### src/rtl/fetch_stage_if.sv
// fetch_stage_if: fetch-stage handshake bundle (decode control, imem read port, decode-facing outputs)
// Ports (all carried as interface members):
//   stall_i, redirect_i, redirect_pc_i : decode/execute control into the fetch stage
//   imem_addr_o, imem_data_i           : instruction memory read port (one-cycle read latency)
//   if_pc_o, if_instr_o, if_valid_o    : instruction delivered to decode
//   fetch_misalign_o                   : sticky misaligned-redirect fault
// master = fetch stage, slave = surrounding pipeline/memory.
interface fetch_stage_if #(
    parameter int ADDR_WIDTH = 14
);
    logic                  stall_i;
    logic                  redirect_i;
    logic [31:0]           redirect_pc_i;
    logic [ADDR_WIDTH-1:0] imem_addr_o;
    logic [31:0]           imem_data_i;
    logic [31:0]           if_pc_o;
    logic [31:0]           if_instr_o;
    logic                  if_valid_o;
    logic                  fetch_misalign_o;
    modport master (
        input  stall_i, redirect_i, redirect_pc_i, imem_data_i,
        output imem_addr_o, if_pc_o, if_instr_o, if_valid_o, fetch_misalign_o
    );
    modport slave (
        output stall_i, redirect_i, redirect_pc_i, imem_data_i,
        input  imem_addr_o, if_pc_o, if_instr_o, if_valid_o, fetch_misalign_o
    );
endinterface

### src/rtl/fetch_stage.sv
// fetch_stage: program counter + instruction fetch with stall skid register and redirect bubble
// Ports:
//   clk          : clock, all state on rising edge
//   rst          : asynchronous active-high reset
//   bus (master) : fetch_stage_if bundle, see rtl/fetch_stage_if.sv
// Parameters: RESET_PC (first fetched byte address), ADDR_WIDTH (imem byte-address width).
// Option macro FETCH_MISALIGN_TRAP_EN: when defined, a misaligned redirect raises a sticky
// fault and halts fetch until an aligned redirect; when undefined, targets are word-aligned.
module fetch_stage #(
    parameter logic [31:0] RESET_PC   = 32'h0000_0000,
    parameter int          ADDR_WIDTH = 14
) (
    input logic       clk,
    input logic       rst,
    fetch_stage_if.master bus
);
    localparam logic [31:0] NOP = 32'h0000_0013;
    logic [31:0] fetch_pc_q, fetch_pc_d;
    logic [31:0] resp_pc_q, resp_pc_d;
    logic        resp_valid_q, resp_valid_d;
    logic [31:0] hold_instr_q, hold_instr_d;
    logic        hold_valid_q, hold_valid_d;
    logic        misalign_q, misalign_d;
    logic [31:0] target;
    logic        halted;
`ifdef FETCH_MISALIGN_TRAP_EN
    assign target     = bus.redirect_pc_i;
    assign misalign_d = bus.redirect_i ? |bus.redirect_pc_i[1:0] : misalign_q;
    assign halted     = misalign_q;
`else
    assign target     = bus.redirect_pc_i & ~32'h3;
    assign misalign_d = 1'b0;
    assign halted     = 1'b0;
`endif
    always_comb begin
        fetch_pc_d   = fetch_pc_q;
        resp_pc_d    = resp_pc_q;
        resp_valid_d = resp_valid_q;
        hold_instr_d = hold_instr_q;
        hold_valid_d = hold_valid_q;
        if (bus.redirect_i) begin
            fetch_pc_d   = target;
            resp_valid_d = 1'b0;
            hold_valid_d = 1'b0;
        end else if (bus.stall_i) begin
            // Capture the word now on imem_data_i before the already-advanced
            // fetch_pc's data overwrites it on the next edge.
            if (resp_valid_q && !hold_valid_q) begin
                hold_instr_d = bus.imem_data_i;
                hold_valid_d = 1'b1;
            end
        end else if (!halted) begin
            resp_pc_d    = fetch_pc_q;
            resp_valid_d = 1'b1;
            fetch_pc_d   = fetch_pc_q + 32'd4;
            hold_valid_d = 1'b0;
        end
    end
    always_ff @(posedge clk or posedge rst) begin
        if (rst) begin
            fetch_pc_q   <= RESET_PC;
            resp_pc_q    <= RESET_PC;
            resp_valid_q <= 1'b0;
            hold_instr_q <= 32'h0;
            hold_valid_q <= 1'b0;
            misalign_q   <= 1'b0;
        end else begin
            fetch_pc_q   <= fetch_pc_d;
            resp_pc_q    <= resp_pc_d;
            resp_valid_q <= resp_valid_d;
            hold_instr_q <= hold_instr_d;
            hold_valid_q <= hold_valid_d;
            misalign_q   <= misalign_d;
        end
    end
    assign bus.imem_addr_o      = fetch_pc_q[ADDR_WIDTH-1:0];
    assign bus.if_pc_o          = resp_pc_q;
    assign bus.if_valid_o       = resp_valid_q;
    assign bus.if_instr_o       = !resp_valid_q ? NOP : hold_valid_q ? hold_instr_q : bus.imem_data_i;
    assign bus.fetch_misalign_o = misalign_q;
endmodule
### src/flat_wrapper.sv
// flat-port wrapper written by rule: the top's interface ports become plain ports
module fetch_stage_flat 
#(
    parameter logic [31:0] RESET_PC   = 32'h0000_0000,
    parameter int          ADDR_WIDTH = 14
)
  (clk, rst, bus_stall_i, bus_redirect_i, bus_redirect_pc_i, bus_imem_data_i, bus_imem_addr_o, bus_if_pc_o, bus_if_instr_o, bus_if_valid_o, bus_fetch_misalign_o);
  fetch_stage_if #(.ADDR_WIDTH(ADDR_WIDTH)) bus_i ();
  input logic clk;
  input logic rst;
  input wire logic [$bits(bus_i.stall_i)-1:0] bus_stall_i;
  input wire logic [$bits(bus_i.redirect_i)-1:0] bus_redirect_i;
  input wire logic [$bits(bus_i.redirect_pc_i)-1:0] bus_redirect_pc_i;
  input wire logic [$bits(bus_i.imem_data_i)-1:0] bus_imem_data_i;
  output wire logic [$bits(bus_i.imem_addr_o)-1:0] bus_imem_addr_o;
  output wire logic [$bits(bus_i.if_pc_o)-1:0] bus_if_pc_o;
  output wire logic [$bits(bus_i.if_instr_o)-1:0] bus_if_instr_o;
  output wire logic [$bits(bus_i.if_valid_o)-1:0] bus_if_valid_o;
  output wire logic [$bits(bus_i.fetch_misalign_o)-1:0] bus_fetch_misalign_o;
  assign bus_i.stall_i = bus_stall_i;
  assign bus_i.redirect_i = bus_redirect_i;
  assign bus_i.redirect_pc_i = bus_redirect_pc_i;
  assign bus_i.imem_data_i = bus_imem_data_i;
  assign bus_imem_addr_o = bus_i.imem_addr_o;
  assign bus_if_pc_o = bus_i.if_pc_o;
  assign bus_if_instr_o = bus_i.if_instr_o;
  assign bus_if_valid_o = bus_i.if_valid_o;
  assign bus_fetch_misalign_o = bus_i.fetch_misalign_o;
  fetch_stage #(.RESET_PC(RESET_PC), .ADDR_WIDTH(ADDR_WIDTH)) u_core (.clk(clk), .rst(rst), .bus(bus_i));
endmodule
### config.mk
export PLATFORM = asap7
export DESIGN_NAME = fetch_stage_flat
export DESIGN_NICKNAME = d
export VERILOG_FILES = /design/src/rtl/fetch_stage_if.sv /design/src/rtl/fetch_stage.sv /design/src/flat_wrapper.sv
export SDC_FILE = /design/constraint.sdc
export NUM_CORES = 1
export LEC_CHECK = 0
export CAP_MARGIN = 20
export CORE_ASPECT_RATIO = 1.2
export CORE_MARGIN = 1.2
export CORE_UTILIZATION = 36
export CORNER = TC
export DETAILED_ROUTE_END_ITERATION = 6
export DONT_BUFFER_PORTS = 1
export HOLD_SLACK_MARGIN = 12.0
export PLACE_DENSITY_LB_ADDON = 0.3
export SLEW_MARGIN = 20
export SYNTH_ARGS = -nofsm -noshare
export SYNTH_HDL_FRONTEND = slang
export SYNTH_SLANG_ARGS = --single-unit
### constraint.sdc
# times in ps, capacitances in fF
create_clock -name clk -period 551 [get_ports clk]
set_input_delay 82.65 -clock clk [delete_from_list [all_inputs] [get_ports clk]]
set_output_delay 82.65 -clock clk [all_outputs]
set_load 0.5 [all_outputs]
### Word-level counts from Yosys, hierarchy flattened

Cells that the tools add are included.

| operators by class | value |
|---|---|
| add/subtract/negate cells | 1 |
| reductions and logical operators | 4 |
| multiplexer cells | 9 |
| bitwise logic cells | 2 |
| equality and inequality tests | 2 |

Operators by type and width:

| operator | number |
|---|---|
| two-way mux 32 bit | 4 |
| adder 32 x 3 -> 32 bit (second input constant) | 1 |
| two-way mux 1 bit | 5 |
| inequality test 3 x 1 -> 1 bit (second input constant) | 1 |
| AND reduction 3 bit | 1 |
| inequality test 2 x 1 -> 1 bit (second input constant) | 1 |
| NOT 1 bit | 2 |
| AND reduction 2 bit | 1 |
| logical AND 1 bit | 1 |
| logical NOT 1 bit | 1 |

| storage, ports and cells | value |
|---|---|
| input port bits | 68 |
| logic and storage cells | 23 |
| bits in registers | 98 |
| output and inout port bits | 80 |

### Longest topological paths before layout

Gate-level depths: netlist (run 1).

| depth | value |
|---|---|
| depth in word-level cells | 5 |
| gate-level depth with buffers | 7 |
| depth with buffers taken out | 5 |

### Least setup slack after synthesis (run 1)

No wires, ideal clock.

| timing | value |
|---|---|
| kind | register to register |
| start | register u_core.fetch_pc_q[5] |
| end | register u_core.fetch_pc_q[28] |
| setup time | 18.8 ps |
| cell stages (with the launch flop) | 7 |
| data arrival time | 288.5 ps |
| path slack | 243.7 ps |
| path buffers | 1 |
| period minus slack after synthesis | 307.3 ps |
| data required time | 532.2 ps |
| path through | DFFASRHQNx1 -> OR5x1 -> OR3x1 -> BUFx3 -> OR4x1 -> XOR2x2 -> AO21x2 |

| between the ends | value |
|---|---|
| word-level cells in the longest chain between the ends | 3 |

Ends and longest elaborated chain:

| what | RTL line | text |
|---|---|---|
| start, declared | fetch_stage.sv:18 | `logic [31:0] fetch_pc_q, fetch_pc_d;` |
| start signal, assigned | fetch_stage.sv:68 | `fetch_pc_q <= fetch_pc_d;` |
| adder 32 x 3 -> 32 bit | fetch_stage.sv:55 | `fetch_pc_d = fetch_pc_q + 32'd4;` |
| two-way mux 32 bit | fetch_stage.sv:45 | `end else if (bus.stall_i) begin` |
| two-way mux 32 bit | fetch_stage.sv:41 | `if (bus.redirect_i) begin` |

No other way between the ends. The select of a mux whose other input is x is not followed.
A chain may end at the register's enable or synchronous reset.

### Worst setup path after layout (run 1)

| timing | value |
|---|---|
| start | register u_core.hold_valid_q |
| end | output port bus_if_instr_o[0] |

| between the ends | value |
|---|---|
| word-level cells in the longest chain between the ends | 2 |

Ends and longest elaborated chain:

| what | RTL line | text |
|---|---|---|
| start, declared | fetch_stage.sv:22 | `logic hold_valid_q, hold_valid_d;` |
| start signal, assigned | fetch_stage.sv:72 | `hold_valid_q <= hold_valid_d;` |
| two-way mux 32 bit (2 in a row) | fetch_stage.sv:79 | `assign bus.if_instr_o = !resp_valid_q ? NOP : hold_valid_q ? hold_instr_q : bus.imem_data_i;` |
| end, declared | flat_wrapper.sv:17 | `output wire logic [$bits(bus_i.if_instr_o)-1:0] bus_if_instr_o;` |

No other way between the ends.

==> qor.txt, run 1 <==
status: complete, no violations
wire length on M2: 590 µm
Mean Syn Cell Area: 0.141 µm²
Final Hold Viols: 0
Pleak: 51.1 nW
Synth area leaders: DFFASRHQNx1 48%, NAND2x1 11%, OA21x2 9.4%
starting density of the core: 36.5%
Global Route Usage Sum: 6.74%
Critical Path Fanout Max: 65
Vias: 4,962
DR vias/cell: 6.81
fillers: 1,021
cell taking the most area after synthesis: DFFASRHQNx1
Tot Pwr: 0.000453 W
DRT Wirelength: 1580 µm
flop2flop setup slack: 216 ps
clock share of power: 24.7%
io pins: 148
origin of the critical flop-to-flop path: u_core.fetch_pc_q[5]
switching share of total power: 32.5%
CTS tree: done
Final Skew: 5.76 ps
GPL Wtd Cong: 0.535
post-cts hold buffer count: 3
Slew Viols, Final: 0
power per standard cell area: 5520 mW/mm²
HPWL Detailed: 1160 µm
Setup Fix Bufs, Post-CTS: 0
layout cell share with drive strength beyond 1: 31.5%
Ys Warns: 1
H-tree depth: 3
DIE WIDTH: 15.6 µm
vias in the first global route: 4,499
Cell Chain, Critical Path: INVx2, BUFx3, OR2x2, AO21x1
Yosys reg bits: 94
wire length on M4: 167 µm
Cell Area, Synth: 75.0 µm²
actual slew at the worst max-slew pin: 225 ps
first-pass GRT wire length: 2450 µm
Final setup viols: 0
chip height: 18.2 µm
cell internal pwr: 0.000306 W
Clock Pin Slew Worst Setup and Hold Paths: 30 ps
# nets final: 676
Main synth FF type: DFFASRHQNx1
die area: 284 µm²
Resized cells post-CTS: 0
critical path class: flip-flop to output port
Final min period: 406 ps
Synth-to-Final Area Change: 9.52%
Psw: 0.000147 W
largest net degree at the start of global routing: 66
drt first pass iters: 3
CTS Buffer Depth: 2
fin crit share: 73.7%
hold_sp: bus_redirect_i
share of the synthesized area in the top cell type: 47.5%
crit end category: output port
CP required: 468 ps
register area share after synthesis: 47.5%
Core ar.: 205 µm²
Final ANT Viol Nets: 0
CP arrival: 323 ps
Worst Reg2Reg Path Length in Cells: 5
Reg power frac: 53.1%
remaining routing DRC violations: 0
Max-slew headroom: 29.6%
Comb pwr share: 22.2%
FF-to-FF End: u_core.fetch_pc_q[31]
clk sink count: 94
Max-Cap Viols: 0
Detailed Route Iter0 Violations: 100
Yosys cell types: 22
RSZ-0062 raised after global routing: false
DR WL/cell: 2.17 µm
slowest cell on the critical path: BUFx3
FFs w/ async S/R, synth: 100%
# rows: 58
Multi-input gate area: 33.2 µm²
register area: 35.6 µm²
clock root cell: BUFx4
worst hold endpoint: u_core.fetch_pc_q[7]
Setup TNS: 0 ps
Setup crit start kind: flip-flop
Crit path largest cell delay: 71 ps
Max Clk Rate: 2460 MHz
worst-skew pair later-pin latency: 68 ps
Post-Syn Instances: 531
Min-Delay Path Class: input port to flip-flop
CP startpoint: u_core.hold_valid_q
CTS buffer count: 9
peak supply drop: 0.00125 V
IO buf count: 0
global route overflow: 0
ant diodes: 0
hold path depth: 1
wire length on M3: 729 µm
## cells by family after synthesis
kind of cell / synth area share, %
AO/OA/AOI/OAI: 19.0
XOR/XNOR: 4.28
buffers and inverters: 8.13
flip-flops: 47.5
other: 0.117
AND/OR/NAND/NOR: 21.0
## critical path: cells and delay by family (launching register included)
| family | cells | cell delay (ps) |
|---|---|---|
| buffers and inverters | 2 | 83 |
| AND/OR/NAND/NOR | 1 | 53 |
| flip-flops | 1 | 64 |
| AO/OA/AOI/OAI | 1 | 21 |
## layer usage
layer | global-route usage (%) | share of wire [%] | up-vias
M6 | 0 | 0 | 0
M3 | 12.9 | 46 | 292
M5 | 2.65 | 5.9 | 0
M7 | 0 | 0 | -
M4 | 3.11 | 11 | 88
M1 | - | - | 1796
M2 | 14.6 | 37 | 2786
## synthesized netlist by cell type, drive strengths merged, types with 7 or more instances
master / count
OA21: 69
BUF: 55
DFFASRHQN: 94
AND2: 20
OR4: 23
NAND2: 94
INV: 47
XOR2: 15
AO21: 30
OR2: 9
OR3: 18
OAI21: 7
OA211: 31
## sequential cells by signal, indices dropped and copies added, names as in the netlist
register and count:
u_core.hold_instr_q 32, u_core.fetch_pc_q 30, u_core.bus.if_pc_o 30, u_core.bus.if_valid_o 1
u_core.hold_valid_q 1
## worst max path at each step
stage	endpoint	slack, ps
after floorplan	u_core.bus.if_pc_o[10]	220
after global placement	u_core.hold_instr_q[31]	211
after detailed placement	u_core.hold_instr_q[22]	209
after CTS	bus_if_instr_o[7]	148
after global routing	bus_if_instr_o[0]	129
final	bus_if_instr_o[0]	145
## layout make-up
type	count	area share [%]
clock inverters	6	0.692
inverters	47	2.56
flip-flops and latches	94	43.4
multi-input cells	333	40.4
tie cells	99	5.27
well taps	116	4.12
clock buffers	10	1.21
repair buffers	24	2.38
## per-stage QoR
stage	hold slack [ps]	setup slack, ps	utilization [%]	instances	instance area [µm²]
6_report	17.6	145	40.0	729	82.1
5_1_grt	12.0	129	40.0	729	82.1
4_1_cts	12.3	148	39.4	714	81.1
3_5_place_dp	71.2	209	38.6	695	79.3
3_3_place_gp	70.9	211	38.6	695	79.3
2_1_floorplan	69.7	220	-	628	79.2
## placed cells by master, fill, tap and decap left out, types with 7 or more instances in the layout
| master | Yosys | final |
|---|---|---|
| NAND2x1 | 94 | 94 |
| INVx1 | 47 | 45 |
| TIEHIx1 | 1 | 94 |
| AND2x2 | 20 | 20 |
| OR4x1 | 23 | 23 |
| BUFx2 | 53 | 19 |
| OA21x2 | 69 | 69 |
| OA211x2 | 31 | 31 |
| AO21x1 | 28 | 28 |
| DFFASRHQNx1 | 94 | 94 |
| XOR2x2 | 15 | 15 |
| OR2x2 | 9 | 9 |
| BUFx4 | 0 | 9 |
| OR3x1 | 18 | 18 |
| OAI21x1 | 7 | 7 |
## power groups by stage
stage / Combinational [W] / Sequential, W / Clock [W]
floorplan: 0.0000985 / 0.000241 / 0
global placement: 0.0000977 / 0.000246 / 0
detailed placement: 0.0000990 / 0.000246 / 0
CTS: 0.0000999 / 0.000241 / 0.000114
global route: 0.000108 / 0.000243 / 0.000120
finish: 0.000101 / 0.000240 / 0.000112
Power figures use the tool's default switching activity.
==> run 2, diff against run 1 <==
- clock period: 551 -> 420 ps (I/O delays scaled with it)
==> run 2 against run 1 <==
  * Sequential cell count stayed put
  * Register-to-register slack got worse by 130 ps
  * Sequential power rose by 32%
  * Largest cell class unchanged
  * Final cell count up 12%
  * Worst hold slack got worse by 0.93 ps
  * Wire length increased by 8.8%
  * Largest power group unchanged
  * Critical path depth decreased by 2
==> qor.txt, run 2 (synthesis gave the netlist of run 1 again) <==
die area: 284 µm² (unchanged)
Max-Cap Viols: 0 (unchanged)
Synth-to-Final Area Change: 18.7% (was 9.52%)
CP arrival: 316 ps (was 323 ps)
Resized cells post-CTS: 0 (unchanged)
DRT Wirelength: 1720 µm (was 1580 µm)
Slew Viols, Final: 0 (unchanged)
CP required: 357 ps (was 468 ps)
Hold WS: 16.7 ps (was 17.6 ps)
critical path class: flip-flop to output port (unchanged)
Non-Filler Instances: 819 (was 729)
layout cell share with drive strength beyond 1: 40.3% (was 31.5%)
fillers: 1,016 (was 1,021)
Vias: 5,424 (was 4,962)
# rows: 58 (unchanged)
actual slew at the worst max-slew pin: 227 ps (was 225 ps)
commonest non-fill, non-tap cell in the layout: BUFx2
HPWL Detailed: 1170 µm (was 1160 µm)
largest net degree at the start of global routing: 65 (was 66)
Core Util, Final: 43.3% (was 40.0%)
io pins: 148 (unchanged)
first-pass GRT wire length: 2620 µm (was 2450 µm)
Core ar.: 205 µm² (unchanged)
status: complete, no violations (unchanged)
Detailed Route Iter0 Violations: 131 (was 100)
CTS Buffer Depth: 2 (unchanged)
Max-slew headroom: 28.9% (was 29.6%)
pre-CTS setup slack: 89.7 ps (was 209 ps)
clock root cell: BUFx4 (unchanged)
Final min period: 379 ps
Min-Delay Path Class: input port to flip-flop (unchanged)
Largest register FFs: 32 (unchanged)
Post-Place Cells: 695 (unchanged)
DIE WIDTH: 15.6 µm (unchanged)
RSZ-0062 raised after global routing: false (unchanged)
Critical Path Fanout Max: 32 (was 65)
clk sink count: 94 (unchanged)
peak supply drop: 0.00180 V (was 0.00125 V)
Top reg by flops: u_core.hold_instr_q (unchanged)
Final WS setup: 41.4 ps (was 145 ps)
global route overflow: 0 (unchanged)
CTS tree: done (unchanged)
IO buf count: 0 (unchanged)
flop2flop setup slack: 84 ps (was 216 ps)
ant diodes: 0 (unchanged)
Final Skew: 5.10 ps (was 5.76 ps)
drt first pass iters: 4 (was 3)
Global Route Usage Sum: 7.18% (was 6.74%)
Final ANT Viol Nets: 0 (unchanged)
Max Clk Rate: 2640 MHz
crit end category: output port (unchanged)
H-tree depth: 3 (unchanged)
Setup crit start kind: flip-flop (unchanged)
Clock Pin Slew Worst Setup and Hold Paths: 29 ps (was 30 ps)
DR WL/cell: 2.10 µm (was 2.17 µm)
power per standard cell area: 7050 mW/mm² (was 5520 mW/mm²)
DR vias/cell: 6.62 (was 6.81)
remaining routing DRC violations: 0 (unchanged)
GPL Wtd Cong: 0.535 (about the same)
Setup Fix Bufs, Post-CTS: 0 (unchanged)
most frequent cells in the layout: 108 x BUFx2, 94 x NAND2x1, 94 x DFFASRHQNx1, 94 x TIEHIx1, 69 x OA21x2 (was 94 x NAND2x1, 94 x DFFASRHQNx1, 94 x TIEHIx1)
starting density of the core: 36.5% (unchanged)
Final Hold Viols: 0 (unchanged)
fin crit share: 90.2%
worst-skew pair later-pin latency: 67 ps (was 68 ps)
Setup TNS: 0 ps (unchanged)
# nets final: 766 (was 676)
Pleak: 57.9 nW (was 51.1 nW)
chip height: 18.2 µm (unchanged)
Final setup viols: 0 (unchanged)
CTS buffer count: 9 (unchanged)
vias in the first global route: 5,038 (was 4,499)
[run 2: changes by cell type in the layout (fill, tap and decap cells not counted), sizes merged]
cell  previous run  this run
BUF             34       125
INV             53        52
[run 2: report_power, final]
| part | switching [W] | leakage (nW) | total, W | internal (W) |
|---|---|---|---|---|
| Combinational | 0.0000661 | 38.3 | 0.000152 | 0.0000858 |
| Sequential | 0.0000363 | 17.3 | 0.000316 | 0.000279 |
| Clock | 0.0000962 | 2.23 | 0.000160 | 0.0000639 |
| Total | 0.000199 | 57.9 | 0.000628 | 0.000429 |
[run 2: what timing repair did]
item,4_1_cts,5_1_grt
hold endpoints to repair,107,22
hold buffers,88,20
endpoints found under the setup margin,0,0
[run 2: stage by stage]
stage | cell area [µm²] | total power, W
finish | 89.0 | 0.000628
global route | 89.0 | 0.000651
CTS | 87.5 | 0.000629
detailed placement | 79.3 | 0.000453
global placement | 79.3 | 0.000450
floorplan | 79.2 | 0.000445
[run 2: path summary, 6_finish.rpt]
| check | cells past startpoint | endpoint | from |
|---|---|---|---|
| min | 2 | u_core.fetch_pc_q[8] | bus_redirect_pc_i[8] |
| min in group asynchronous | 2 | u_core.bus.if_pc_o[19] | rst |
| max reg2reg | 5 | u_core.fetch_pc_q[22] | u_core.fetch_pc_q[5] |
| max in group asynchronous | 3 | u_core.hold_instr_q[21] | rst |
| max | 2 | bus_if_instr_o[7] | u_core.bus.if_valid_o |
| min reg2reg | 2 | u_core.hold_instr_q[27] | u_core.hold_instr_q[27] |
[run 2: cell type report]
| cell class | count | area, µm² | share of cell area, % |
|---|---|---|---|
| flip-flops and latches | 94 | 35.6 | 40.0 |
| multi-input cells | 333 | 33.2 | 37.3 |
| repair buffers | 114 | 8.57 | 9.63 |
| tie cells | 99 | 4.33 | 4.87 |
| well taps | 116 | 3.38 | 3.80 |
| inverters | 47 | 2.10 | 2.36 |
| clock buffers | 11 | 1.30 | 1.46 |
| clock inverters | 5 | 0.496 | 0.557 |
[run 2: critical path, stage by stage (launching register included)]
cell and delay [ps]:
DFFASRHQNx1 81, INVx1 82, OA211x2 81
[run 2: routing by layer]
layer	track usage (%)	vias up	wire (µm)
M1	-	1976	-
M2	14.9	3037	602
M5	2.46	2	77
M6	0	0	0
M7	0	-	0
M4	2.85	79	178
M3	14.9	330	862
==> run 3, diff against run 2 <==
- CORE_ASPECT_RATIO: 1.2 -> 1.25
==> run 3 against run 2 <==
  * Combinational power decreased by 3%
  * First-iteration DRC count increased by 3.8%
  * Critical path depth unchanged
  * Final cell count decreased by 0.98%
  * Largest power group unchanged
==> qor.txt, run 3 (synthesis gave the netlist of run 1 again) <==
chip height: 18.5 µm (was 18.2 µm)
Final min period: 384 ps (was 379 ps)
Max-Cap Viols: 0 (unchanged)
origin of the critical flop-to-flop path: u_core.fetch_pc_q[2] (was u_core.fetch_pc_q[5])
Max Clk Rate: 2600 MHz (was 2640 MHz)
Pleak: 56.8 nW (was 57.9 nW)
drt first pass iters: 4 (unchanged)
wire length on M2: 566 µm (was 602 µm)
Min-Delay Path Class: input port to async pin (was input port to flip-flop)
remaining routing DRC violations: 0 (unchanged)
crit end category: output port (unchanged)
largest net degree at the start of global routing: 66 (was 65)
die area: 284 µm² (about the same)
Final Skew: 5.39 ps (was 5.10 ps)
Core ar.: 205 µm² (about the same)
CP startpoint: u_core.bus.if_valid_o (unchanged)
GPL Wtd Cong: 0.528 (was 0.535)
actual slew at the worst max-slew pin: 233 ps (was 227 ps)
Max-slew headroom: 27.2% (was 28.9%)
IO buf count: 0 (unchanged)
Critical Path Fanout Max: 32 (unchanged)
M2 Use GR: 14.7% (was 14.9%)
most frequent cells in the layout: 99 x BUFx2, 94 x NAND2x1, 94 x DFFASRHQNx1, 94 x TIEHIx1, 69 x OA21x2 (was 108 x BUFx2, 94 x NAND2x1, 94 x DFFASRHQNx1, 94 x TIEHIx1, 69 x OA21x2)
Detailed Route Iter0 Violations: 136 (was 131)
Setup TNS: 0 ps (unchanged)
DIE WIDTH: 15.3 µm (was 15.6 µm)
HPWL Detailed: 1180 µm (was 1170 µm)
DR vias/cell: 6.65 (was 6.62)
fillers: 1,012 (was 1,016)
wire length on M3: 858 µm (was 862 µm)
Final setup viols: 0 (unchanged)
Vias: 5,393 (was 5,424)
Resized cells post-CTS: 0 (unchanged)
RSZ-0062 raised after global routing: false (unchanged)
Clock Pin Slew Worst Setup and Hold Paths: 30 ps (was 29 ps)
CP required: 357 ps (about the same)
ant diodes: 0 (unchanged)
worst-skew pair later-pin latency: 67 ps (about the same)
Most Crowded Layer GR: M2 (was M3)
commonest non-fill, non-tap cell in the layout: BUFx2 (unchanged)
# nets final: 756 (was 766)
Setup crit start kind: flip-flop (unchanged)
CTS tree: done (unchanged)
Synth-to-Final Area Change: 18.1% (was 18.7%)
Slew Viols, Final: 0 (unchanged)
peak supply drop: 0.00165 V (was 0.00180 V)
layout cell share with drive strength beyond 1: 39.4% (was 40.3%)
Largest register FFs: 32 (unchanged)
wire length on M4: 206 µm (was 178 µm)
CTS buffer count: 9 (unchanged)
fin crit share: 91.4% (was 90.2%)
starting density of the core: 36.6% (was 36.5%)
pre-CTS setup slack: 88.7 ps (was 89.7 ps)
clk sink count: 94 (unchanged)
CP arrival: 321 ps (was 316 ps)
global route overflow: 0 (unchanged)
H-tree depth: 3 (unchanged)
first-pass GRT wire length: 2580 µm (was 2620 µm)
M3 usage: 14.5% (was 14.9%)
CTS Buffer Depth: 2 (unchanged)
Top reg by flops: u_core.hold_instr_q (unchanged)
Final ANT Viol Nets: 0 (unchanged)
Final WS setup: 36.0 ps (was 41.4 ps)
Global Route Usage Sum: 7.13% (was 7.18%)
critical path class: flip-flop to output port (unchanged)
power per standard cell area: 6960 mW/mm² (was 7050 mW/mm²)
grt M4 use: 3.10% (was 2.85%)
DRT Wirelength: 1720 µm (about the same)
io pins: 148 (unchanged)
Final Hold Viols: 0 (unchanged)
vias in the first global route: 4,902 (was 5,038)
clock root cell: BUFx4 (unchanged)
# rows: 59 (was 58)
DR WL/cell: 2.12 µm (was 2.10 µm)
status: complete, no violations (unchanged)
[run 3: final timing paths]
path,slack [ps],endpoint,cells past startpoint
max,36,bus_if_instr_o[19],2
min,11,u_core.hold_instr_q[1],1
max reg2reg,84,u_core.fetch_pc_q[22],5
min reg2reg,70,u_core.bus.if_pc_o[31],2
max in group asynchronous,285,u_core.fetch_pc_q[27],2
min in group clk,18,u_core.fetch_pc_q[8],2
[run 3: power by group]
group / switching (W) / internal [W]
clock network: 0.0000958 / 0.0000563
registers: 0.0000365 / 0.000279
logic: 0.0000657 / 0.0000827
total: 0.000198 / 0.000418
[run 3: stage by stage]
step                instance area (µm²)  power (W)  hold WS [ps]  instances  utilization [%]
finish                             88.6   0.000616          10.9        811             43.3
detailed placement                 79.4   0.000454          70.5        697             38.8
CTS                                86.6   0.000617          12.0        783             42.3
global placement                   79.4   0.000451          70.3        697             38.8
global route                       88.6   0.000640          12.0        811             43.3
floorplan                          79.2   0.000445          69.7        628                -
[run 3: final cells by class]
cell class / instances / area (µm²) / area share, %
inverters: 47 / 2.10 / 2.37
clock inverters: 5 / 0.904 / 1.02
flip-flops and latches: 94 / 35.6 / 40.2
well taps: 118 / 3.44 / 3.88
multi-input cells: 333 / 33.2 / 37.5
tie cells: 99 / 4.33 / 4.89
clock buffers: 11 / 1.17 / 1.32
repair buffers: 104 / 7.84 / 8.85
[run 3: routing by layer]
metal | vias to the layer above | part of all wire (%)
M3 | 392 | 50
M4 | 87 | 12
M6 | 0 | 0
M1 | 1956 | -
M5 | 0 | 5.1
M7 | - | 0
M2 | 2958 | 33
[run 3: critical path, cell delays in order, from the launching register on]
cell and delay [ps]:
DFFASRHQNx1 81, INVx1 78, OA211x2 80
[run 3: timing repair]
item | CTS | global route
setup buffers | 0 | 0
hold buffers | 70 | 28
endpoints found under the hold margin | 61 | 34
